==> src/rtl/rom_reader_pkg.sv <==
// Shared definitions for the ROM burst reader: FSM states, default sizes,
// and the FIFO occupancy-counter width helper.
package rom_reader_pkg;

  typedef enum logic [1:0] {
    ST_IDLE  = 2'd0,
    ST_READ  = 2'd1,
    ST_DRAIN = 2'd2,
    ST_DONE  = 2'd3
  } state_t;

  localparam int DEF_ADDR_W = 8;
  localparam int DEF_DATA_W = 4;
  localparam int DEF_LEN_W  = 8;
  localparam int DEF_DEPTH  = 4;

  // Counter must represent 0..depth inclusive.
  function automatic int fifo_cnt_w(input int depth);
    return $clog2(depth + 1);
  endfunction

  localparam int DEF_CNT_W = fifo_cnt_w(DEF_DEPTH);

endpackage

==> src/rtl/rom_reader_fifo.sv <==
// Synchronous show-ahead FIFO holding {last, data} words for the burst reader.
module rom_reader_fifo
  import rom_reader_pkg::*;
#(
  parameter int WIDTH = DEF_DATA_W + 1,
  parameter int DEPTH = DEF_DEPTH,
  localparam int CNT_W = fifo_cnt_w(DEPTH)
) (
  input  logic             clk,
  input  logic             rst_n,
  input  logic             push,
  input  logic [WIDTH-1:0] push_data,
  input  logic             pop,
  output logic [WIDTH-1:0] head,
  output logic [CNT_W-1:0] count
);

  localparam int AW = $clog2(DEPTH);

  logic [WIDTH-1:0] mem_q [DEPTH];
  logic [AW-1:0]    wr_ptr_q;
  logic [AW-1:0]    rd_ptr_q;
  logic [AW-1:0]    head_idx;
  logic [CNT_W-1:0] count_q;
  logic             do_pop;

  assign do_pop = pop && (count_q != '0);

  // Storage, pointers and occupancy; storage is cleared so the head is never X.
  always_ff @(posedge clk or negedge rst_n) begin
    if (!rst_n) begin
      for (int unsigned i = 0; i < DEPTH; i++) mem_q[i] <= '0;
      wr_ptr_q <= '0;
      rd_ptr_q <= '0;
      count_q  <= '0;
    end else begin
      if (push) begin
        mem_q[wr_ptr_q] <= push_data;
        wr_ptr_q        <= wr_ptr_q + AW'(1);
      end
      if (do_pop) rd_ptr_q <= rd_ptr_q + AW'(1);
      if (push && !do_pop)      count_q <= count_q + CNT_W'(1);
      else if (!push && do_pop) count_q <= count_q - CNT_W'(1);
    end
  end

  // When empty, show the most recently popped slot so the head holds its last value.
  always_comb begin
    head_idx = rd_ptr_q;
    if (count_q == '0) head_idx = rd_ptr_q - AW'(1);
  end

  assign head  = mem_q[head_idx];
  assign count = count_q;

endmodule

==> src/rtl/rom_burst_reader.sv <==
// Burst read initiator: walks a ROM address range, absorbs the one-cycle read
// latency and re-emits the words as a valid/ready stream with a last flag.
module rom_burst_reader
  import rom_reader_pkg::*;
#(
  parameter int ADDR_W = DEF_ADDR_W,
  parameter int DATA_W = DEF_DATA_W,
  parameter int LEN_W  = DEF_LEN_W,
  parameter int DEPTH  = DEF_DEPTH
) (
  input  logic              clk,
  input  logic              rst_n,
  input  logic              start,
  input  logic [ADDR_W-1:0] start_addr,
  input  logic [LEN_W-1:0]  burst_len,
  output logic              busy,
  output logic              done,
  output logic [ADDR_W-1:0] rom_addr,
  input  logic [DATA_W-1:0] rom_data,
  output logic              out_valid,
  input  logic              out_ready,
  output logic [DATA_W-1:0] out_data,
  output logic              out_last
);

  localparam int CNT_W = fifo_cnt_w(DEPTH);

  state_t            state_q, state_d;
  logic [ADDR_W-1:0] addr_q;
  logic [LEN_W-1:0]  remaining_q;
  logic              rd_pending_q;
  logic              pend_last_q;
  logic              rd_issue;
  logic              load;
  logic              pop;
  logic [CNT_W-1:0]  fifo_count;
  logic [DATA_W:0]   fifo_head;

  assign pop = out_valid && out_ready;

  // FSM state register.
  always_ff @(posedge clk or negedge rst_n) begin
    if (!rst_n) state_q <= ST_IDLE;
    else        state_q <= state_d;
  end

  // Next-state logic, read-issue rule and status outputs.
  always_comb begin
    state_d  = state_q;
    rd_issue = 1'b0;
    load     = 1'b0;
    unique case (state_q)
      ST_IDLE: begin
        if (start) begin
          if (burst_len != '0) begin
            load    = 1'b1;
            state_d = ST_READ;
          end else begin
            state_d = ST_DONE;
          end
        end
      end
      ST_READ: begin
        rd_issue = (remaining_q != '0) &&
                   ((int'(fifo_count) + int'(rd_pending_q)) <= (DEPTH - 2));
        if (rd_issue && remaining_q == LEN_W'(1)) state_d = ST_DRAIN;
      end
      ST_DRAIN: begin
        // Leave in the cycle the final word is accepted so done follows immediately.
        if (!rd_pending_q &&
            (fifo_count == '0 || (fifo_count == CNT_W'(1) && pop)))
          state_d = ST_DONE;
      end
      ST_DONE: state_d = ST_IDLE;
      default: state_d = ST_IDLE;
    endcase
    busy = (state_q == ST_READ) || (state_q == ST_DRAIN);
    done = (state_q == ST_DONE);
  end

  // Address/remaining counters and the one-cycle read-latency tracker.
  always_ff @(posedge clk or negedge rst_n) begin
    if (!rst_n) begin
      addr_q       <= '0;
      remaining_q  <= '0;
      rd_pending_q <= 1'b0;
      pend_last_q  <= 1'b0;
    end else begin
      if (load) begin
        addr_q      <= start_addr;
        remaining_q <= burst_len;
      end else if (rd_issue) begin
        addr_q      <= addr_q + ADDR_W'(1);
        remaining_q <= remaining_q - LEN_W'(1);
      end
      rd_pending_q <= rd_issue;
      pend_last_q  <= rd_issue && (remaining_q == LEN_W'(1));
    end
  end

  assign rom_addr = addr_q;

  rom_reader_fifo #(
    .WIDTH (DATA_W + 1),
    .DEPTH (DEPTH)
  ) u_fifo (
    .clk       (clk),
    .rst_n     (rst_n),
    .push      (rd_pending_q),
    .push_data ({pend_last_q, rom_data}),
    .pop       (pop),
    .head      (fifo_head),
    .count     (fifo_count)
  );

  assign out_valid = (fifo_count != '0);
  assign out_data  = fifo_head[DATA_W-1:0];
  assign out_last  = fifo_head[DATA_W];

endmodule

==> config.mk <==
export PLATFORM = asap7
export DESIGN_NAME = rom_burst_reader
export DESIGN_NICKNAME = d
export VERILOG_FILES = /design/src/rtl/rom_reader_pkg.sv /design/src/rtl/rom_reader_fifo.sv /design/src/rtl/rom_burst_reader.sv
export SDC_FILE = /design/constraint.sdc
export NUM_CORES = 1
export LEC_CHECK = 0
export ABC_AREA = 1
export BUFFER_PORTS_ARGS = -buffer_cell BUFx2_ASAP7_75t_R
export CELL_PAD_IN_SITES_DETAIL_PLACEMENT = 0
export CELL_PAD_IN_SITES_GLOBAL_PLACEMENT = 2
export CORE_UTILIZATION = 40
export CORNER = WC
export CTS_CLUSTER_DIAMETER = 50
export DETAILED_ROUTE_END_ITERATION = 8
export HOLD_SLACK_MARGIN = 10.0
export PLACE_DENSITY_LB_ADDON = 0.08
export SLEW_MARGIN = 0
export SYNTH_ARGS = -nofsm -noshare
export SYNTH_HDL_FRONTEND = slang
export SYNTH_SLANG_ARGS = --single-unit
==> constraint.sdc <==
# times in ps, capacitances in fF
create_clock -name clk -period 490 [get_ports clk]
set_input_delay 0 -clock clk [delete_from_list [all_inputs] [get_ports clk]]
set_output_delay 0 -clock clk [all_outputs]
set_load 10 [all_outputs]
==> asap7_excerpts/config.mk <==
# From asap7/config.mk (excerpt)
# The design's config.mk overrides what is set with ?=.
export DONT_USE_CELLS          = *x1p*_ASAP7* *xp*_ASAP7*
export DONT_USE_CELLS          += SDF* ICG*
export IO_PLACER_H             ?= M4
export IO_PLACER_V             ?= M5
export MIN_ROUTING_LAYER       ?= M2
export MIN_CLK_ROUTING_LAYER   ?= M4
export MAX_ROUTING_LAYER       ?= M7
==> asap7_excerpts/tech.lef <==
# From asap7/lef/asap7_tech_1x_201209.lef (excerpt)
LAYER M1
  TYPE ROUTING ;
  DIRECTION VERTICAL ;
  PITCH 0.036 ;
  WIDTH 0.018 ;
END M1
LAYER M2
  TYPE ROUTING ;
  DIRECTION HORIZONTAL ;
  WIDTH 0.018 ;
  PITCH 0.045 0.036 ;
END M2
LAYER M3
  TYPE ROUTING ;
  DIRECTION VERTICAL ;
  PITCH 0.036 ;
  WIDTH 0.018 ;
END M3
LAYER M4
  TYPE ROUTING ;
  DIRECTION HORIZONTAL ;
  PITCH 0.048 ;
  WIDTH 0.024 ;
END M4
LAYER M5
  TYPE ROUTING ;
  DIRECTION VERTICAL ;
  PITCH 0.048 ;
  WIDTH 0.024 ;
END M5
LAYER M6
  TYPE ROUTING ;
  DIRECTION HORIZONTAL ;
  PITCH 0.064 ;
  WIDTH 0.032 ;
END M6
LAYER M7
  TYPE ROUTING ;
  DIRECTION VERTICAL ;
  PITCH 0.064 ;
  WIDTH 0.032 ;
  TYPE ROUTING ;
  DIRECTION VERTICAL ;
END M7
# From asap7/lef/asap7sc7p5t_28_R_1x_220121a.lef (excerpt)
SITE asap7sc7p5t
  CLASS CORE ;
  SIZE 0.054 BY 0.270 ;
END asap7sc7p5t
==> asap7_excerpts/setRC.tcl <==
# From asap7/setRC.tcl (excerpt)
# kohm/um and fF/um, for estimates until the routed wires are extracted.
set_layer_rc -layer M2 -resistance 4.62311E-02 -capacitance 1.84542E-01
set_layer_rc -layer M3 -resistance 3.63251E-02 -capacitance 1.53955E-01
set_layer_rc -layer M4 -resistance 2.03083E-02 -capacitance 1.89434E-01
set_layer_rc -layer M5 -resistance 1.93005E-02 -capacitance 1.71593E-01
set_layer_rc -layer M6 -resistance 1.18619E-02 -capacitance 1.76146E-01
set_layer_rc -layer M7 -resistance 1.25311E-02 -capacitance 1.47030E-01
set_wire_rc -signal -resistance 3.23151E-02 -capacitance 1.73323E-01
set_wire_rc -clock -resistance 5.13971E-02 -capacitance 1.44549E-01
==> asap7_excerpts/cells.lib <==
/* An excerpt, not the whole library; the values are those that the flow read. Cells: for some kinds
   of gate, the type with the most total area after synthesis of run 1. It also covers part of the
   worst setup path after layout of run 1. Delay tables are given for some arcs of that path. Of an
   arc's conditions, only those that set its delay on the path are kept. Further tables are
   examples, with their first few index points only. Units and nominal conditions, the same in each
   file, are given once. Everything else is left out. */
/* asap7/lib/NLDM/asap7sc7p5t_AO_RVT_SS_nldm_211120.lib.gz */
library (asap7sc7p5t_AO_RVT_SS_nldm_211120) {
  delay_model : table_lookup;
  capacitive_load_unit (1,ff);
  leakage_power_unit : "1pW";
  time_unit : "1ps";
  voltage_unit : "1V";
  input_threshold_pct_fall : 50;
  input_threshold_pct_rise : 50;
  nom_temperature : 100;
  nom_voltage : 0.63;
  output_threshold_pct_fall : 50;
  output_threshold_pct_rise : 50;
  slew_lower_threshold_pct_fall : 10;
  slew_lower_threshold_pct_rise : 10;
  slew_upper_threshold_pct_fall : 90;
  slew_upper_threshold_pct_rise : 90;
  operating_conditions (PVT_0P63V_100C) {
    process : 1;
    temperature : 100;
    voltage : 0.63;
  }
  lu_table_template (delay_template_7x7_x1) {
    variable_1 : input_net_transition;
    variable_2 : total_output_net_capacitance;
  }
  cell (AO21x1_ASAP7_75t_R) {
    area : 0.08748;
    pin (Y) {
      direction : output;
      function : "(A1 * A2) + (B)";
      max_capacitance : 46.08;
      timing () {
        related_pin : "B";
        timing_sense : positive_unate;
        timing_type : combinational;
        when : "(!A1 * A2)";
        cell_fall (delay_template_7x7_x1) {
          index_1 ("5, 10, 20, 40, 80, 160, 320");
          index_2 ("0.72, 1.44, 2.88, 5.76, 11.52, 23.04, 46.08");
          values ( \
            "31.2939, 35.9284, 43.8623, 58.3496, 86.4216, 142.189, 253.517", \
            "32.5565, 37.1781, 45.1118, 59.6041, 87.6796, 143.442, 254.774", \
            "34.9007, 39.5338, 47.4676, 61.9615, 90.0488, 145.816, 257.153", \
            "39.6074, 44.2429, 52.202, 66.7101, 94.7986, 150.574, 261.908", \
            "46.4002, 51.3717, 59.6695, 74.382, 102.516, 158.295, 269.628", \
            "56.1711, 61.4026, 69.9784, 84.9869, 113.421, 169.265, 280.581", \
            "69.7435, 75.4813, 84.6152, 100.108, 128.731, 184.926, 296.471" \
          );
        }
      }
    }
    pin (A1) {
      direction : input;
      capacitance : 0.514506;
      rise_capacitance : 0.514506;
      fall_capacitance : 0.50706;
    }
    pin (A2) {
      direction : input;
      capacitance : 0.528252;
      rise_capacitance : 0.528014;
      fall_capacitance : 0.528252;
    }
    pin (B) {
      direction : input;
      capacitance : 0.529141;
      rise_capacitance : 0.525341;
      fall_capacitance : 0.529141;
    }
  }
  cell (AOI21x1_ASAP7_75t_R) {
    area : 0.11664;
    leakage_power () {
      value : 1808.77;
    }
    pin (Y) {
      direction : output;
      function : "(!A1 * !B) + (!A2 * !B)";
      max_capacitance : 23.04;
    }
    pin (A1) {
      direction : input;
      capacitance : 1.02945;
      rise_capacitance : 1.02081;
      fall_capacitance : 1.02945;
    }
    pin (A2) {
      direction : input;
      capacitance : 0.885352;
      rise_capacitance : 0.885352;
      fall_capacitance : 0.883103;
    }
    pin (B) {
      direction : input;
      capacitance : 1.06635;
      rise_capacitance : 1.06635;
      fall_capacitance : 1.06424;
    }
  }
}
/* asap7/lib/NLDM/asap7sc7p5t_SEQ_RVT_SS_nldm_220123.lib */
library (asap7sc7p5t_SEQ_RVT_SS_nldm_220123) {
  power_lut_template (passive_power_template_7x1) {
    variable_1 : input_transition_time;
  }
  cell (DFFASRHQNx1_ASAP7_75t_R) {
    area : 0.37908;
    leakage_power () {
      value : 4004.39;
    }
    pin (QN) {
      direction : output;
      function : "IQN";
      max_capacitance : 46.08;
    }
    pin (CLK) {
      direction : input;
      capacitance : 0.433982;
      rise_capacitance : 0.433982;
      fall_capacitance : 0.433396;
      internal_power () {
        when : "(!D * !RESETN * !SETN * !QN)";
        rise_power (passive_power_template_7x1) {
          index_1 ("5, 10, 20");
          values ( \
            "0.212268, 0.210696, 0.208206" \
          );
        }
      }
    }
    pin (D) {
      direction : input;
      capacitance : 0.527811;
      rise_capacitance : 0.527811;
      fall_capacitance : 0.521693;
    }
    pin (RESETN) {
      direction : input;
      capacitance : 0.704025;
      rise_capacitance : 0.704025;
      fall_capacitance : 0.701066;
    }
    pin (SETN) {
      direction : input;
      capacitance : 1.02641;
      rise_capacitance : 1.02641;
      fall_capacitance : 1.0259;
    }
    ff (IQN,IQNN) {
      clear : "!SETN";
      clocked_on : "CLK";
      next_state : "!D";
      preset : "!RESETN";
    }
  }
}
/* asap7/lib/NLDM/asap7sc7p5t_SIMPLE_RVT_SS_nldm_211120.lib.gz */
library (asap7sc7p5t_SIMPLE_RVT_SS_nldm_211120) {
  lu_table_template (delay_template_7x7_x1) {
    variable_1 : input_net_transition;
    variable_2 : total_output_net_capacitance;
  }
  power_lut_template (power_template_7x7_x1) {
    variable_1 : input_transition_time;
    variable_2 : total_output_net_capacitance;
  }
  cell (NAND2x2_ASAP7_75t_R) {
    area : 0.1458;
    pin (Y) {
      direction : output;
      function : "(!A) + (!B)";
      max_capacitance : 92.16;
      timing () {
        related_pin : "B";
        timing_sense : negative_unate;
        timing_type : combinational;
        cell_rise (delay_template_7x7_x1) {
          index_1 ("5, 10, 20, 40, 80, 160, 320");
          index_2 ("1.44, 2.88, 5.76, 11.52, 23.04, 46.08, 92.16");
          values ( \
            "12.5531, 17.464, 26.9056, 45.491, 82.4488, 156.264, 303.832", \
            "14.2328, 19.1879, 28.5666, 47.2106, 84.1938, 158.037, 305.62", \
            "17.7064, 22.496, 32.0957, 50.7864, 87.796, 161.614, 309.143", \
            "23.2688, 29.5775, 39.4848, 58.0699, 95.0399, 168.9, 316.62", \
            "31.0298, 39.5017, 52.8463, 73.075, 109.878, 183.916, 331.318", \
            "41.5587, 53.3511, 71.7059, 99.4374, 140.659, 214.052, 361.348", \
            "56.8336, 72.1431, 97.1598, 135.037, 192.07, 276.073, 422.826" \
          );
        }
      }
    }
    pin (A) {
      direction : input;
      capacitance : 1.79122;
      rise_capacitance : 1.79122;
      fall_capacitance : 1.73033;
    }
    pin (B) {
      direction : input;
      capacitance : 1.91095;
      rise_capacitance : 1.91095;
      fall_capacitance : 1.90864;
    }
  }
  cell (NOR2x1_ASAP7_75t_R) {
    area : 0.08748;
    leakage_power () {
      value : 1352.53;
    }
    pin (Y) {
      direction : output;
      function : "(!A * !B)";
      max_capacitance : 46.08;
      internal_power () {
        related_pin : "B";
        rise_power (power_template_7x7_x1) {
          index_1 ("5, 10");
          index_2 ("0.72, 1.44, 2.88");
          values ( \
            "0.179063, 0.181669, 0.1831", \
            "0.174262, 0.177388, 0.180003" \
          );
        }
      }
    }
    pin (A) {
      direction : input;
      capacitance : 0.940205;
      rise_capacitance : 0.913092;
      fall_capacitance : 0.940205;
    }
    pin (B) {
      direction : input;
      capacitance : 0.955654;
      rise_capacitance : 0.955654;
      fall_capacitance : 0.953931;
    }
  }
  cell (OR2x2_ASAP7_75t_R) {
    area : 0.08748;
    pin (Y) {
      direction : output;
      function : "(A) + (B)";
      max_capacitance : 92.16;
      timing () {
        related_pin : "B";
        timing_sense : positive_unate;
        timing_type : combinational;
        cell_fall (delay_template_7x7_x1) {
          index_1 ("5, 10, 20, 40, 80, 160, 320");
          index_2 ("1.44, 2.88, 5.76, 11.52, 23.04, 46.08, 92.16");
          values ( \
            "34.7275, 39.9326, 48.5445, 63.5951, 92.0088, 148.013, 259.644", \
            "35.9717, 41.1937, 49.8034, 64.8681, 93.2879, 149.302, 260.933", \
            "38.7949, 44.0292, 52.6406, 67.7275, 96.1593, 152.161, 263.814", \
            "45.0362, 50.2291, 58.7949, 73.7992, 102.232, 158.231, 269.898", \
            "54.9314, 60.3567, 69.2034, 84.3822, 112.741, 168.696, 280.325", \
            "68.0099, 73.7412, 82.8681, 98.4139, 127.151, 182.829, 294.345", \
            "84.452, 90.7767, 100.509, 116.217, 145.016, 201.208, 313.146" \
          );
        }
      }
    }
    pin (A) {
      direction : input;
      capacitance : 0.473034;
      rise_capacitance : 0.464643;
      fall_capacitance : 0.473034;
    }
    pin (B) {
      direction : input;
      capacitance : 0.486821;
      rise_capacitance : 0.486821;
      fall_capacitance : 0.485815;
    }
  }
}
== Word-level counts from Yosys, hierarchy flattened ==
Index checks and enable logic that the tools add are counted.

* Divide/modulo/power cells: 0
* Muxes and demuxes: 22
* Shift operators: 0
* Equal/unequal tests: 8
* Order comparisons: 4
* $mul: 0
* Reduce and logical (&&, ||, !) cells: 22
* Bitwise gates (word level): 2
* Add/sub/neg operators: 8

{| class="wikitable"
|+ Operator list
! cell !! count
|-
| $mux W8 || 4
|-
| $bwmux W20 || 1
|-
| $reduce_bool A8 Y1 || 2
|-
| $mux W5 || 3
|-
| $bmux W5 S2 || 1
|-
| $demux W5 S2 || 1
|-
| $logic_and A1 B1 Y1 || 10
|-
| $mux W2 || 5
|-
| $add A8 B1 Y8 const B || 1
|-
| $eq A8 B1 Y1 const B || 1
|-
| $pmux W2 S4 || 1
|-
| $sub A8 B1 Y8 const B || 1
|-
| $ge A3 B3 Y1 const B || 2
|-
| $mux W3 || 2
|-
| $ne A2 B2 Y1 const B || 3
|-
| $not A2 Y3 || 2
|-
| $add A2 B1 Y2 const B || 2
|-
| $add A3 B1 Y4 || 1
|-
| $eq A2 B2 Y1 const B || 2
|-
| $le A4 B2 Y1 const B || 1
|-
| $mux W1 || 4
|-
| $reduce_bool A2 Y1 || 2
|-
| $add A3 B1 Y3 const B || 1
|-
| $eq A3 B1 Y1 const B || 1
|-
| other kinds (10) || 12
|}

* Bits in read-only memories: 0
* Logic and storage cells: 78
* Memory bits (writable): 0
* Latch bits: 0
* Output and inout port bits: 16
* Bits in registers: 47
* Memories: 0
* Bits of input ports: 24

== Depth between registers and ports, before layout ==
Gate-level depths: netlist of run 1.

* Depth in word-level cells: 7
* Mapped depth: 10
* Mapped depth without buffers: 9

== Cells and area by module ==
A second synthesis of run 1 with hierarchy kept.

* Cell total of the unflattened synthesis: 350
* Area total of the unflattened synthesis: 47.575 sq um

{| class="wikitable"
|+ By module, submodules not included
! module !! cells each !! sequential area each (sq um) !! instances !! area an instance (sq um)
|-
| rom_burst_reader || 192 || 7.582 || 1 || 24.188
|-
| rom_reader_fifo || 158 || 10.235 || 1 || 23.386
|}

== Worst setup path before layout of run 1 ==
Ideal clock, no wire load.

* Path kind: register -> output
* From: register u_fifo.count_q[1], in the netlist u_fifo.count[1]
* To: output out_last
* Slack: 82.8 ps
* Arrival: 407.2 ps
* Stages on the path, launching flop included: 7
* Required time: 490.0 ps
* Path buffers: 0
* Cell sequence: DFFASRHQNx1 -> NAND2x2 -> NOR2x2 -> XOR2x2 -> INVx3 -> AO21x1 -> OAI21x1

* Cells in the longest elaborated chain, start to end: 6

{| class="wikitable"
|+ RTL lines
! item !! line !! RTL
|-
| start, declared || rom_reader_fifo.sv:24 || <nowiki>logic [CNT_W-1:0] count_q;</nowiki>
|-
| start signal, assigned || rom_reader_fifo.sv:42 || <nowiki>if (push && !do_pop) count_q <= count_q + CNT_W'(1);</nowiki>
|-
| start signal, assigned || rom_reader_fifo.sv:43 || <nowiki>else if (!push && do_pop) count_q <= count_q - CNT_W'(1);</nowiki>
|-
| $logic_not A3 Y1 || rom_reader_fifo.sv:50 || <nowiki>if (count_q == '0) head_idx = rd_ptr_q - AW'(1);</nowiki>
|-
| $mux W2 || rom_reader_fifo.sv:50 ||
|-
| $not A2 Y3 (implied by the code) || rom_reader_fifo.sv:53 || <nowiki>assign head = mem_q[head_idx];</nowiki>
|-
| $bmux W5 S2 || rom_reader_fifo.sv:53 ||
|-
| $mux W5 (implied by the code) (2 in a row) || rom_reader_fifo.sv:53 ||
|-
| end, declared || rom_burst_reader.sv:23 || <nowiki>output logic out_last</nowiki>
|}

No other way between the ends. The select of a mux whose other input is x is not followed.

== Final worst setup path of run 1 ==
* From: register u_fifo.count_q[1], in the netlist u_fifo.count[1]
* To: output out_data[3]

* Cells in the longest elaborated chain, start to end: 6

{| class="wikitable"
|+ RTL lines
! item !! line !! RTL
|-
| $logic_not A3 Y1 || rom_reader_fifo.sv:50 ||
|-
| $mux W2 || rom_reader_fifo.sv:50 ||
|-
| $not A2 Y3 (implied by the code) || rom_reader_fifo.sv:53 ||
|-
| $bmux W5 S2 || rom_reader_fifo.sv:53 ||
|-
| $mux W5 (implied by the code) (2 in a row) || rom_reader_fifo.sv:53 ||
|-
| end, declared || rom_burst_reader.sv:22 || <nowiki>output logic [DATA_W-1:0] out_data,</nowiki>
|}

No other way between the ends. The select of a mux whose other input is x is not followed.

== Use of the excerpt's cells after synthesis of run 1 ==
{| class="wikitable"
|+ Instances and area
! cell !! count !! area (sq um)
|-
| DFFASRHQNx1 || 47 || 17.817
|-
| NOR2x1 || 60 || 5.249
|-
| AOI21x1 || 27 || 3.149
|-
| AO21x1 || 25 || 2.187
|-
| NAND2x2 || 8 || 1.166
|-
| OR2x2 || 2 || 0.175
|-
| other types (24) || 151 || 14.726
|-
| total || 320 || 44.469
|}

== Cell delays on the worst setup path of the routed design of run 1 ==
Loads are pin plus wire capacitance. Wire resistance can move a delay away from a plain table lookup.

* Path kind: register -> output
* Launch clock arrival: 85.2 ps

{| class="wikitable"
|+ Arc by arc
! cell !! pins !! edges !! wire delay to the input (ps) !! slew at the input (ps) !! output load (fF) !! cell delay (ps) !! arrival at the output (ps)
|-
| DFFASRHQNx1 || CLK to QN || rise to fall || 0.0 || 66.3 || 2.47 || 119.5 || 204.7
|-
| NAND2x2 || A to Y || fall to rise || 0.2 || 56.5 || 2.52 || 35.4 || 240.3
|-
| NOR2x2 || B to Y || rise to fall || 0.2 || 38.1 || 4.31 || 29.0 || 269.5
|-
| OR2x2 || B to Y || fall to fall || 0.5 || 34.2 || 4.81 || 53.9 || 324.0
|-
| NAND2x2 || B to Y || fall to rise || 0.3 || 36.4 || 4.95 || 35.0 || 359.3
|-
| INVx2 || A to Y || rise to fall || 1.0 || 49.0 || 1.85 || 20.2 || 380.5
|-
| AO21x1 || B to Y || fall to fall || 0.1 || 21.3 || 0.97 || 36.8 || 417.4
|-
| OAI21x1 || A2 to Y || fall to rise || 0.1 || 18.2 || 1.18 || 21.4 || 438.9
|-
| BUFx6f || A to Y || rise to rise || 0.1 || 28.9 || 10.21 || 37.2 || 476.2
|}

* Arrival: 477.6 ps
* Required time: 490.0 ps
* Slack: 12.4 ps

==> results of run 1 <==
-- how the worst min path moves through the flow --
stage	from	end	slack (ps)	depth (start not counted)
after floorplan	rst_n	pend_last_q$_DFF_PN0_	-28	0
after CTS	rst_n	rom_addr[6]$_DFFE_PN0P_	10	6
after global routing	rom_data[1]	u_fifo.mem_q[6]$_DFFE_PN0P_	10	5
final	rst_n	rom_addr[6]$_DFFE_PN0P_	13	6
after detailed placement	burst_len[7]	remaining_q[7]$_DFFE_PN0P_	37	3
after global placement	burst_len[7]	remaining_q[7]$_DFFE_PN0P_	35	3
-- stage by stage --
step | worst slack, ps | hold WS (ps)
3_3_place_gp | 50.63 | 35.17
3_5_place_dp | 49.07 | 36.55
6_report | 12.42 | 13.35
4_1_cts | -1.850 | 10.00
5_1_grt | -13.82 | 10.49
2_1_floorplan | 82.76 | -28.25
-- layout by cell type, fill, tap and decap left out --
master | netlist | final
AND2x2 | 15 | 15
AND2x4 | 1 | 1
AND3x1 | 7 | 7
AND4x1 | 1 | 1
AND5x1 | 1 | 1
AO21x1 | 25 | 25
AOI21x1 | 27 | 27
BUFx2 | 2 | 142
BUFx3 | 1 | 2
BUFx6f | 2 | 8
DFFASRHQNx1 | 47 | 47
INVx1 | 29 | 28
INVx2 | 4 | 5
INVx3 | 1 | 3
INVx4 | 1 | 2
NAND2x1 | 29 | 28
NAND2x2 | 8 | 10
NAND3x1 | 2 | 2
NOR2x1 | 60 | 60
NOR2x2 | 3 | 3
NOR3x1 | 2 | 2
OA21x2 | 6 | 6
OAI21x1 | 22 | 22
OAI22x1 | 1 | 1
OR2x2 | 2 | 2
TIEHIx1 | 1 | 47
XNOR2x2 | 2 | 2
XOR2x2 | 16 | 16
-- final cells by class --
class                           instances  share of cell area, %
Clock buffer                            5                 0.6081
Clock inverter                          3                 0.3892
Inverter                               35                  2.797
Multi-Input combinational cell        231                  40.45
Sequential cell                        47                  29.73
Tap cell                               76                  3.697
Tie cell                               47                  3.430
Timing Repair Buffer                  147                  18.90
-- kinds of logic after synthesis --
group	after synthesis	synth area share [%]
simple gates	131	28.10
xor+xnor	18	6.492
compound gates	81	19.48
other cells	1	0.09836
buf+inv	42	5.770
flops	47	40.07
-- worst reg2reg max path, stage delays in order (launching register included) --
cell         delay, ps
DFFASRHQNx1        127
NAND2x1             48
NOR2x1              34
NAND2x1             26
NAND3x1             34
NAND2x2             44
BUFx3               53
NOR2x1              27
AOI21x1             21
BUFx2               28
-- layer usage --
metal | vias up | routed length (um)
M7 | - | 0
M1 | 1356 | -
M3 | 91 | 437
M4 | 28 | 42
M5 | 0 | 23
M2 | 1771 | 335
M6 | 0 | 0
-- timing repair --
item	CTS	global route
cloned	1	0
hold buffers	91	1
endpoints found under the setup margin	5	5
endpoints found under the hold margin	72	2
setup buffers	5	1
gates resized for setup	11	7
pin swaps	2	4
-- power by group --
| group | switching, mW | internal (mW) | leakage, nW | total, mW |
|---|---|---|---|---|
| sequential | 0.0337 | 0.142 | 110 | 0.176 |
| clock | 0.0301 | 0.0107 | 8.25 | 0.0408 |
| combinational | 0.298 | 0.236 | 452 | 0.535 |
-- state kept, by name, summed over array words and instances (netlist names) --
register	count
u_fifo.mem_q	20
remaining_q	8
rom_addr	8
u_fifo.count	3
state_q	2
u_fifo.rd_ptr_q	2
u_fifo.wr_ptr_q	2
pend_last_q	1
rd_pending_q	1
==> results.sh, run 1 <==
export IMPL_outcome="finished clean"
export IMPL_multi_input_area_sq_um=24.25
export IMPL_p_leak_nw=570.1
export IMPL_crit_chain="NAND2x2, NOR2x2, OR2x2, NAND2x2, INVx2, AO21x1, OAI21x1, BUFx6f"
export IMPL_critPathKind="register to output pin"
export IMPL_cp_endpoint="out_data[3]"
export IMPL_clk_path_buf_depth=2
export IMPL_min_period_ps=477.6
export IMPL_r2r_slack_ps=25
export IMPL_clock_fmax_mhz=2094
export IMPL_grt_pass1_vias=3297
export IMPL_synth_yosys_seq_area_share_pct=40.07
export IMPL_synth_top_cell_area_share_pct=40.07
export IMPL_p_per_area_nw_per_um2=12530
export IMPL_cp_arrival_ps=478
export IMPL_cp_slowest_cell="DFFASRHQNx1"
export IMPL_use_m2_pct=15.30
export IMPL_die_area_sq_um=157.3
export IMPL_ir_drop_mv=6.506
export IMPL_synth_seq_cells=47
export IMPL_syn2layout_area_growth_pct=34.79
export IMPL_hold_class="primary input to asynchronous set/reset pin"
export IMPL_async_flop_share_pct=100.0
export IMPL_critical_path_required_ps=490
export IMPL_hpwl_um=605.7
export IMPL_use_m3_pct=14.83
export IMPL_crit_path_start="u_fifo.count[1]$_DFFE_PN0P_"
export IMPL_path_buf_inv=2
export IMPL_clock_latency_ps=87
export IMPL_timing_critical_path_mode_cell="NAND2x2"
export IMPL_initial_core_util_pct=41.37
export IMPL_grtUsagem4_pct=1.884
export IMPL_dp_cells=484
export IMPL_route_detailed_drc=0
export IMPL_drive_gt1_share_pct=42.14
export IMPL_rsz0062_at_grt="true"
export IMPL_period_share_pct=97.47
export IMPL_synth_most_common_cell="NOR2x1"
export IMPL_synth_common_cells="60 x NOR2x1, 47 x DFFASRHQNx1, 29 x INVx1, 29 x NAND2x1, 27 x AOI21x1"
export IMPL_ioPinCount=40
export IMPL_drtAntennaViolNets=0
export IMPL_cp_depth=8
export IMPL_port_buffers=39
export IMPL_cp_start_kind="register"
export IMPL_nNetsFinal=538
export IMPL_grt_max_degree=34
export IMPL_dieWidth_um=12.54
export IMPL_cts_root_buf="BUFx2"
export IMPL_syn_avg_cell_area_sq_um=0.1390
export IMPL_drt_pass1_iterations=2
export IMPL_drtIter0Drc=63
export IMPL_clk_pin_slew_ps=70
export IMPL_r2r_end="rom_addr[4]$_DFFE_PN0P_"
export IMPL_ys_flop_type="DFFASRHQNx1"
export IMPL_core_area_sq_um=107.5
export IMPL_yosysTopAreaCell="DFFASRHQNx1"
export IMPL_drt_total_wl_um=839
export IMPL_slew_headroom_pct=27.80
export IMPL_numCtsBuffers=5
export IMPL_gp_congestion=0.5091
export IMPL_postLayoutCoreUtil_pct=55.77
export IMPL_die_y_um=12.54
export IMPL_ff2ff_path_depth=9
export IMPL_via_per_inst=5.492
export IMPL_grt_total_usage_pct=7.000
export IMPL_synthesis_area_sq_um=44.47
export IMPL_final_hold_viol_count=0
export IMPL_wl_per_cell_um=1.420
export IMPL_n_fill_cell=643
export IMPL_busiest_layer="M2"
export IMPL_rows=38
export IMPL_diodes=0
export IMPL_fin_setup_tns_ps=0
export IMPL_drv_cap=0
export IMPL_cp_max_fo=5
export IMPL_instances_no_fill=591
export IMPL_regArea_sq_um=17.82
export IMPL_finalPower_uw=750.9
export IMPL_grt_pass1_wl_um=1492
export IMPL_final_area_sq_um=59.94
export IMPL_crit_path_max_incr_delay_ps=119
export IMPL_skew_ps=10.12
export IMPL_setup_viol=0
export IMPL_timing_rr_start="remaining_q[4]$_DFFE_PN0P_"
export IMPL_htree_levels=2
export IMPL_yosysUniqueCellTypes=30
export IMPL_place_area_sq_um=51.54
export IMPL_tritoncts="done"
export IMPL_clkSinkCount=47
export IMPL_worst_slew_pin_slew_ps=231.0
export IMPL_critPathTopFamily="simple AND/OR/NAND/NOR gates"
export IMPL_overflow=0
export IMPL_maxSlewViolCount=0
export IMPL_yosys_warnings=1
export IMPL_worst_setup_path_end_kind="output pin"
export IMPL_synth_cells=320
export IMPL_synth_top_cells_by_area="DFFASRHQNx1 40%, NOR2x1 12%, AOI21x1 7.1%"
export IMPL_dr_total_vias=3246
No activity file was read; power rests on OpenSTA's default activity.
==> run 2, diff against run 1 <==
--- a/config.mk
+++ b/config.mk
@@ -9,7 +9,7 @@
 export BUFFER_PORTS_ARGS = -buffer_cell BUFx2_ASAP7_75t_R
 export CELL_PAD_IN_SITES_DETAIL_PLACEMENT = 0
 export CELL_PAD_IN_SITES_GLOBAL_PLACEMENT = 2
-export CORE_UTILIZATION = 40
+export CORE_UTILIZATION = 36
 export CORNER = WC
 export CTS_CLUSTER_DIAMETER = 50
 export DETAILED_ROUTE_END_ITERATION = 8
==> constraint.sdc (replaced) <==
# times in ps, capacitances in fF
create_clock -name clk -period 410 [get_ports clk]
set_input_delay 0 -clock clk [delete_from_list [all_inputs] [get_ports clk]]
set_output_delay 0 -clock clk [all_outputs]
set_load 10 [all_outputs]
==> run 2 against run 1 <==
The run now ends with negative setup slack unresolved; flip-flop and latch count is the same; critical path depth unchanged; non-clock buffer count up 7; clock skew fell by 4.0 ps; cell area grew 1.9%; first-iteration DRC count down 32%; sequential power grew 18%; register-to-register slack worse by 16 ps; wire length rose by 1.1%; combinational power grew 17%; highest routed layer unchanged.
==> results.sh, run 2 (synthesized netlist as in run 1, its figures left out) <==
export IMPL_outcome="complete, but fails checks"
export IMPL_violations="negative setup slack"
export IMPL_wl_per_cell_um=1.411
export IMPL_diodes=0
export IMPL_hpwl_um=630.1
export IMPL_maxSlewViolCount=0
export IMPL_clock_fmax_mhz=2189
export IMPL_core_area_sq_um=119.6
export IMPL_drv_cap=0
export IMPL_ioPinCount=40
export IMPL_htree_levels=2
export IMPL_critical_path_required_ps=410
export IMPL_grt_max_degree=25
export IMPL_grt_pass1_wl_um=1450
export IMPL_cp_slowest_cell="DFFASRHQNx1"
export IMPL_drt_total_wl_um=848
export IMPL_grt_total_usage_pct=6.298
export IMPL_dr_wl_m3_um=431
export IMPL_hold_class="primary input to asynchronous set/reset pin"
export IMPL_path_buf_inv=2
export IMPL_route_detailed_drc=0
export IMPL_clkSinkCount=47
export IMPL_period_share_pct=111.4
export IMPL_cp_max_fo=8
export IMPL_initial_core_util_pct=37.20
export IMPL_crit_chain="NAND2x2, NOR2x2, XOR2x2, BUFx6f, NOR2x1, OAI21x1, OAI21x1, BUFx6f"
export IMPL_final_common_cell="BUFx2"
export IMPL_largest_register_ffs=20
export IMPL_drt_pass1_iterations=2
export IMPL_ir_drop_mv=10.02
export IMPL_top_layer="M5"
export IMPL_p_per_area_nw_per_um2=14730
export IMPL_setup_slack_ps=-46.75
export IMPL_die_area_sq_um=172.0
export IMPL_cp_depth=8
export IMPL_setup_viol=5
export IMPL_fin_setup_tns_ps=-219.4
export IMPL_drtAntennaViolNets=0
export IMPL_instances_no_fill=601
export IMPL_drtIter0Drc=43
export IMPL_slew_headroom_pct=47.42
export IMPL_overflow=0
export IMPL_place_area_sq_um=53.09
export IMPL_min_period_ps=456.8
export IMPL_via_per_inst=5.413
export IMPL_rows=40
export IMPL_gp_congestion=0.4917
export IMPL_ff2ff_path_depth=8
export IMPL_syn2layout_area_growth_pct=37.34
export IMPL_critPathTopFamily="flip-flops"
export IMPL_clk_pin_slew_ps=42
export IMPL_worst_setup_path_end_kind="output pin"
export IMPL_skew_ps=6.154
export IMPL_critPathKind="register to output pin"
export IMPL_rsz0062_at_grt="true"
export IMPL_p_leak_nw=604.8
export IMPL_cp_start_kind="register"
export IMPL_worst_slew_pin_slew_ps=168.3
export IMPL_tritoncts="done"
export IMPL_final_area_sq_um=61.08
export IMPL_die_y_um=13.11
export IMPL_cp_arrival_ps=457
export IMPL_numCtsBuffers=5
export IMPL_final_hold_viol_count=0
export IMPL_cts_root_buf="BUFx4"
export IMPL_clock_latency_ps=84
export IMPL_port_buffers=39
export IMPL_dr_total_vias=3253
export IMPL_m2_length_um=352
export IMPL_nNetsFinal=544
export IMPL_drive_gt1_share_pct=43.19
export IMPL_clk_path_buf_depth=2
export IMPL_dieWidth_um=13.11
export IMPL_dp_cells=505
export IMPL_layout_common_cells="138 x BUFx2, 59 x NOR2x1, 47 x DFFASRHQNx1, 47 x TIEHIx1, 29 x NAND2x1"
export IMPL_pre_cts_slack_ps=9.901
export IMPL_largest_register="u_fifo.mem_q"
export IMPL_crit_path_max_incr_delay_ps=114
export IMPL_grt_pass1_vias=3244
export IMPL_dr_wl_m4_um=41
==> run 2: metal layers <==
metal	up-vias	global-route usage (%)
M1	1367	-
M2	1776	13.84
M3	87	13.32
M4	23	1.785
M5	0	1.631
M6	0	0
M7	-	0
==> run 2: path summary, 6_finish.rpt <==
path	startpoint	endpoint	slack [ps]
min reg2reg	u_fifo.mem_q[4]$_DFFE_PN0P_	u_fifo.mem_q[4]$_DFFE_PN0P_	105
min in group clk	start_addr[0]	rom_addr[0]$_DFFE_PN0P_	19
min	rst_n	u_fifo.count[2]$_DFFE_PN0P_	12
max reg2reg	u_fifo.count[1]$_DFFE_PN0P_	u_fifo.count[0]$_DFFE_PN0P_	10
max	u_fifo.count[1]$_DFFE_PN0P_	out_data[1]	-47
max in group asynchronous	rst_n	rom_addr[2]$_DFFE_PN0P_	329
==> run 2: what timing repair did <==
item                                   4_1_cts  5_1_grt
gates resized for setup                     19        7
pin swaps                                    6        7
hold buffers                                74        0
endpoints found under the hold margin       61        0
setup endpoints to repair                    6       17
setup buffers                                4        9
cloned                                       0        1
==> run 2: power breakdown <==
part           leakage (nW)  switching, mW  internal, mW  total [mW]
registers               110         0.0377         0.169       0.207
clock network          16.9         0.0344        0.0325      0.0669
logic                   478          0.351         0.274       0.625
total                   605          0.423         0.476       0.899
==> run 2: through the flow <==
| stage | power (mW) | hold slack, ps | util, % |
|---|---|---|---|
| 2_1_floorplan | 0.6861 | -28.25 | - |
| 3_5_place_dp | 0.7770 | 35.20 | 44.40 |
| 3_3_place_gp | 0.7756 | 38.11 | 44.40 |
| 6_report | 0.8995 | 12.34 | 51.09 |
| 4_1_cts | 0.8936 | 12.07 | 50.34 |
| 5_1_grt | 0.9395 | 13.99 | 51.09 |
==> run 2: cell type report <==
type	instances	area [sq um]
Inverter	35	1.691
Clock buffer	7	0.8894
Multi-Input combinational cell	230	24.12
Timing Repair Buffer	154	12.10
Tap cell	80	2.333
Sequential cell	47	17.82
Clock inverter	1	0.07290
Tie cell	47	2.056
Fill cell	671	58.48
==> run 2: worst min-delay path, stage by stage <==
cell,delay [ps]
BUFx2,19
BUFx2,22
BUFx2,22
BUFx2,27
BUFx5,55
==> run 3, diff against run 2 <==
--- a/config.mk
+++ b/config.mk
@@ -7,14 +7,12 @@
 export LEC_CHECK = 0
 export ABC_AREA = 1
 export BUFFER_PORTS_ARGS = -buffer_cell BUFx2_ASAP7_75t_R
-export CELL_PAD_IN_SITES_DETAIL_PLACEMENT = 0
-export CELL_PAD_IN_SITES_GLOBAL_PLACEMENT = 2
-export CORE_UTILIZATION = 36
+export CORE_UTILIZATION = 45
 export CORNER = WC
 export CTS_CLUSTER_DIAMETER = 50
 export DETAILED_ROUTE_END_ITERATION = 8
 export HOLD_SLACK_MARGIN = 10.0
-export PLACE_DENSITY_LB_ADDON = 0.08
+export PLACE_DENSITY = 0.72
 export SLEW_MARGIN = 0
 export SYNTH_ARGS = -nofsm -noshare
 export SYNTH_HDL_FRONTEND = slang
==> run 3 against run 2 <==
The run still ends with negative setup slack unresolved; cell area decreased by 0.21%; via count rose by 3.1%; non-clock buffer count increased by 5; global-route usage increased by 1.4 points; clock power is 23% lower; combinational power is essentially flat; maximum frequency is 2.9% lower; die area shrank 17%; wire length down 1.2%; power fell by 1.6%; sequential share of layout area grew 0.063 points.
==> results.sh, run 3 (synthesized netlist as in run 1, its figures left out) <==
export IMPL_grt_total_usage_pct=7.720
export IMPL_cts_root_buf="BUFx2"
export IMPL_worst_setup_path_end_kind="output pin"
export IMPL_dr_total_vias=3354
export IMPL_diodes=0
export IMPL_nNetsFinal=549
export IMPL_route_detailed_drc=0
export IMPL_cp_slowest_cell="DFFASRHQNx1"
export IMPL_worst_slew_pin_slew_ps=194.0
export IMPL_pre_cts_slack_ps=10.04
export IMPL_p_int_uw=456.4
export IMPL_crit_path_max_incr_delay_ps=122
export IMPL_clock_fmax_mhz=2125
export IMPL_instances_no_fill=598
export IMPL_p_leak_nw=600.5
export IMPL_grt_pass1_wl_um=1432
export IMPL_setup_viol=10
export IMPL_p_per_area_nw_per_um2=14520
export IMPL_clock_latency_ps=87
export IMPL_initial_core_util_pct=46.30
export IMPL_drive_gt1_share_pct=43.54
export IMPL_clkPwrFrac_pct=5.8
export IMPL_p_seq_share_pct=23.8
export IMPL_pwr_share_comb_pct=70.4
export IMPL_hold_class="primary input to register"
export IMPL_setup_slack_ps=-60.63
export IMPL_layout_common_cells="147 x BUFx2, 60 x NOR2x1, 47 x DFFASRHQNx1, 47 x TIEHIx1, 29 x NAND2x1"
export IMPL_via_per_inst=5.609
export IMPL_core_area_sq_um=96.05
export IMPL_fin_setup_tns_ps=-341.4
export IMPL_critPathTopFamily="flip-flops"
export IMPL_drt_pass1_iterations=3
export IMPL_drt_total_wl_um=838
export IMPL_largest_register_ffs=20
export IMPL_clkSinkCount=47
export IMPL_power_switching_uw=427.8
export IMPL_die_area_sq_um=142.6
export IMPL_rsz0062_at_grt="true"
export IMPL_min_period_ps=470.6
export IMPL_cp_max_fo=8
export IMPL_gp_congestion=0.5114
export IMPL_skew_ps=10.25
export IMPL_crit_chain="NAND2x2, NOR2x2, XOR2x2, BUFx6f, NOR2x1, OAI21x1, OAI21x1, BUFx6f"
export IMPL_tritoncts="done"
export IMPL_wl_per_cell_um=1.401
export IMPL_violations="negative setup slack"
export IMPL_dieWidth_um=11.94
export IMPL_outcome="complete, but fails checks"
export IMPL_drtIter0Drc=36
export IMPL_drv_cap=0
export IMPL_ir_drop_mv=6.376
export IMPL_grt_pass1_vias=3364
export IMPL_die_y_um=11.94
export IMPL_ioPinCount=40
export IMPL_numCtsBuffers=5
export IMPL_clk_pin_slew_ps=75
export IMPL_switching_share_pct=48.35
export IMPL_final_hold_viol_count=0
export IMPL_grt_max_degree=28
export IMPL_final_common_cell="BUFx2"
export IMPL_hpwl_um=582.3
export IMPL_rows=36
export IMPL_dp_cells=490
export IMPL_critPathKind="register to output pin"
export IMPL_largest_register="u_fifo.mem_q"
export IMPL_path_buf_inv=2
export IMPL_critical_path_required_ps=410
export IMPL_cp_arrival_ps=471
export IMPL_cp_start_kind="register"
export IMPL_period_share_pct=114.8
export IMPL_syn2layout_area_growth_pct=37.05
export IMPL_htree_levels=2
export IMPL_clk_path_buf_depth=2
export IMPL_drtAntennaViolNets=0
export IMPL_maxSlewViolCount=0
export IMPL_slew_headroom_pct=39.36
export IMPL_overflow=0
export IMPL_port_buffers=39
## run 3: routing by layer
layer | global-route usage (%) | up-vias | routed length, um | part of all wire [%]
M7 | 0 | - | 0 | 0
M6 | 0 | 0 | 0 | 0
M5 | 1.549 | 0 | 24 | 2.9
M4 | 2.416 | 28 | 61 | 7.3
M3 | 16.78 | 135 | 445 | 53
M2 | 16.77 | 1814 | 307 | 37
M1 | - | 1377 | - | -
## run 3: what timing repair did
item	in CTS	in global routing
gates resized for setup	18	6
hold endpoints to repair	66	2
pin swaps	10	6
setup endpoints to repair	5	16
setup buffers	3	9
hold buffers	86	2
## run 3: layout make-up
type | count | area, sq um
Tie cell | 47 | 2.056
Timing Repair Buffer | 159 | 12.57
Clock buffer | 5 | 0.3645
Multi-Input combinational cell | 230 | 24.04
Inverter | 35 | 1.706
Clock inverter | 3 | 0.2916
Fill cell | 497 | 35.11
Sequential cell | 47 | 17.82
Tap cell | 72 | 2.100
## run 3: power groups by stage
stage | combinational [mW] | sequential [mW] | clock (mW)
2_1_floorplan | 0.473 | 0.213 | 0
3_3_place_gp | 0.548 | 0.213 | 0
3_5_place_dp | 0.553 | 0.214 | 0
4_1_cts | 0.607 | 0.211 | 0.0526
5_1_grt | 0.651 | 0.214 | 0.0555
6_report | 0.623 | 0.210 | 0.0517
## run 3: metrics by stage
| stage | total power [mW] | hold WS [ps] | utilization (%) | area, sq um |
|---|---|---|---|---|
| global route | 0.9207 | 10.33 | 63.45 | 60.94 |
| global placement | 0.7612 | 36.04 | 54.43 | 52.28 |
| floorplan | 0.6861 | -28.25 | - | 46.48 |
| detailed placement | 0.7670 | 36.26 | 54.43 | 52.28 |
| finish | 0.8848 | 15.81 | 63.45 | 60.94 |
| CTS | 0.8701 | 10.42 | 62.34 | 59.88 |
## run 3: worst reg2reg max path, stage delays in order (launching register included)
cell,delay [ps]
DFFASRHQNx1,122
BUFx2,43
BUFx3,28
NAND2x1,20
AOI21x1,29
NAND3x1,46
NAND2x2,27
BUFx12f,38
INVx4,21
NAND2x1,20
NAND2x2,19
## run 3: path summary, 6_finish.rpt
kind                                        startpoint                             end  slack [ps]  cells after the start
max reg2reg                u_fifo.count[0]$_DFFE_PN0P_      remaining_q[0]$_DFFE_PN0P_         -26                     10
min                                        rom_data[3]    u_fifo.mem_q[13]$_DFFE_PN0P_          16                      5
max in group asynchronous                        rst_n    u_fifo.mem_q[10]$_DFFE_PN0P_         330                      5
min reg2reg                u_fifo.mem_q[3]$_DFFE_PN0P_     u_fifo.mem_q[3]$_DFFE_PN0P_         102                      2
max                        u_fifo.count[0]$_DFFE_PN0P_                     out_data[1]         -61                      8
min in group asynchronous                        rst_n  u_fifo.rd_ptr_q[1]$_DFFE_PN0P_          19                      6
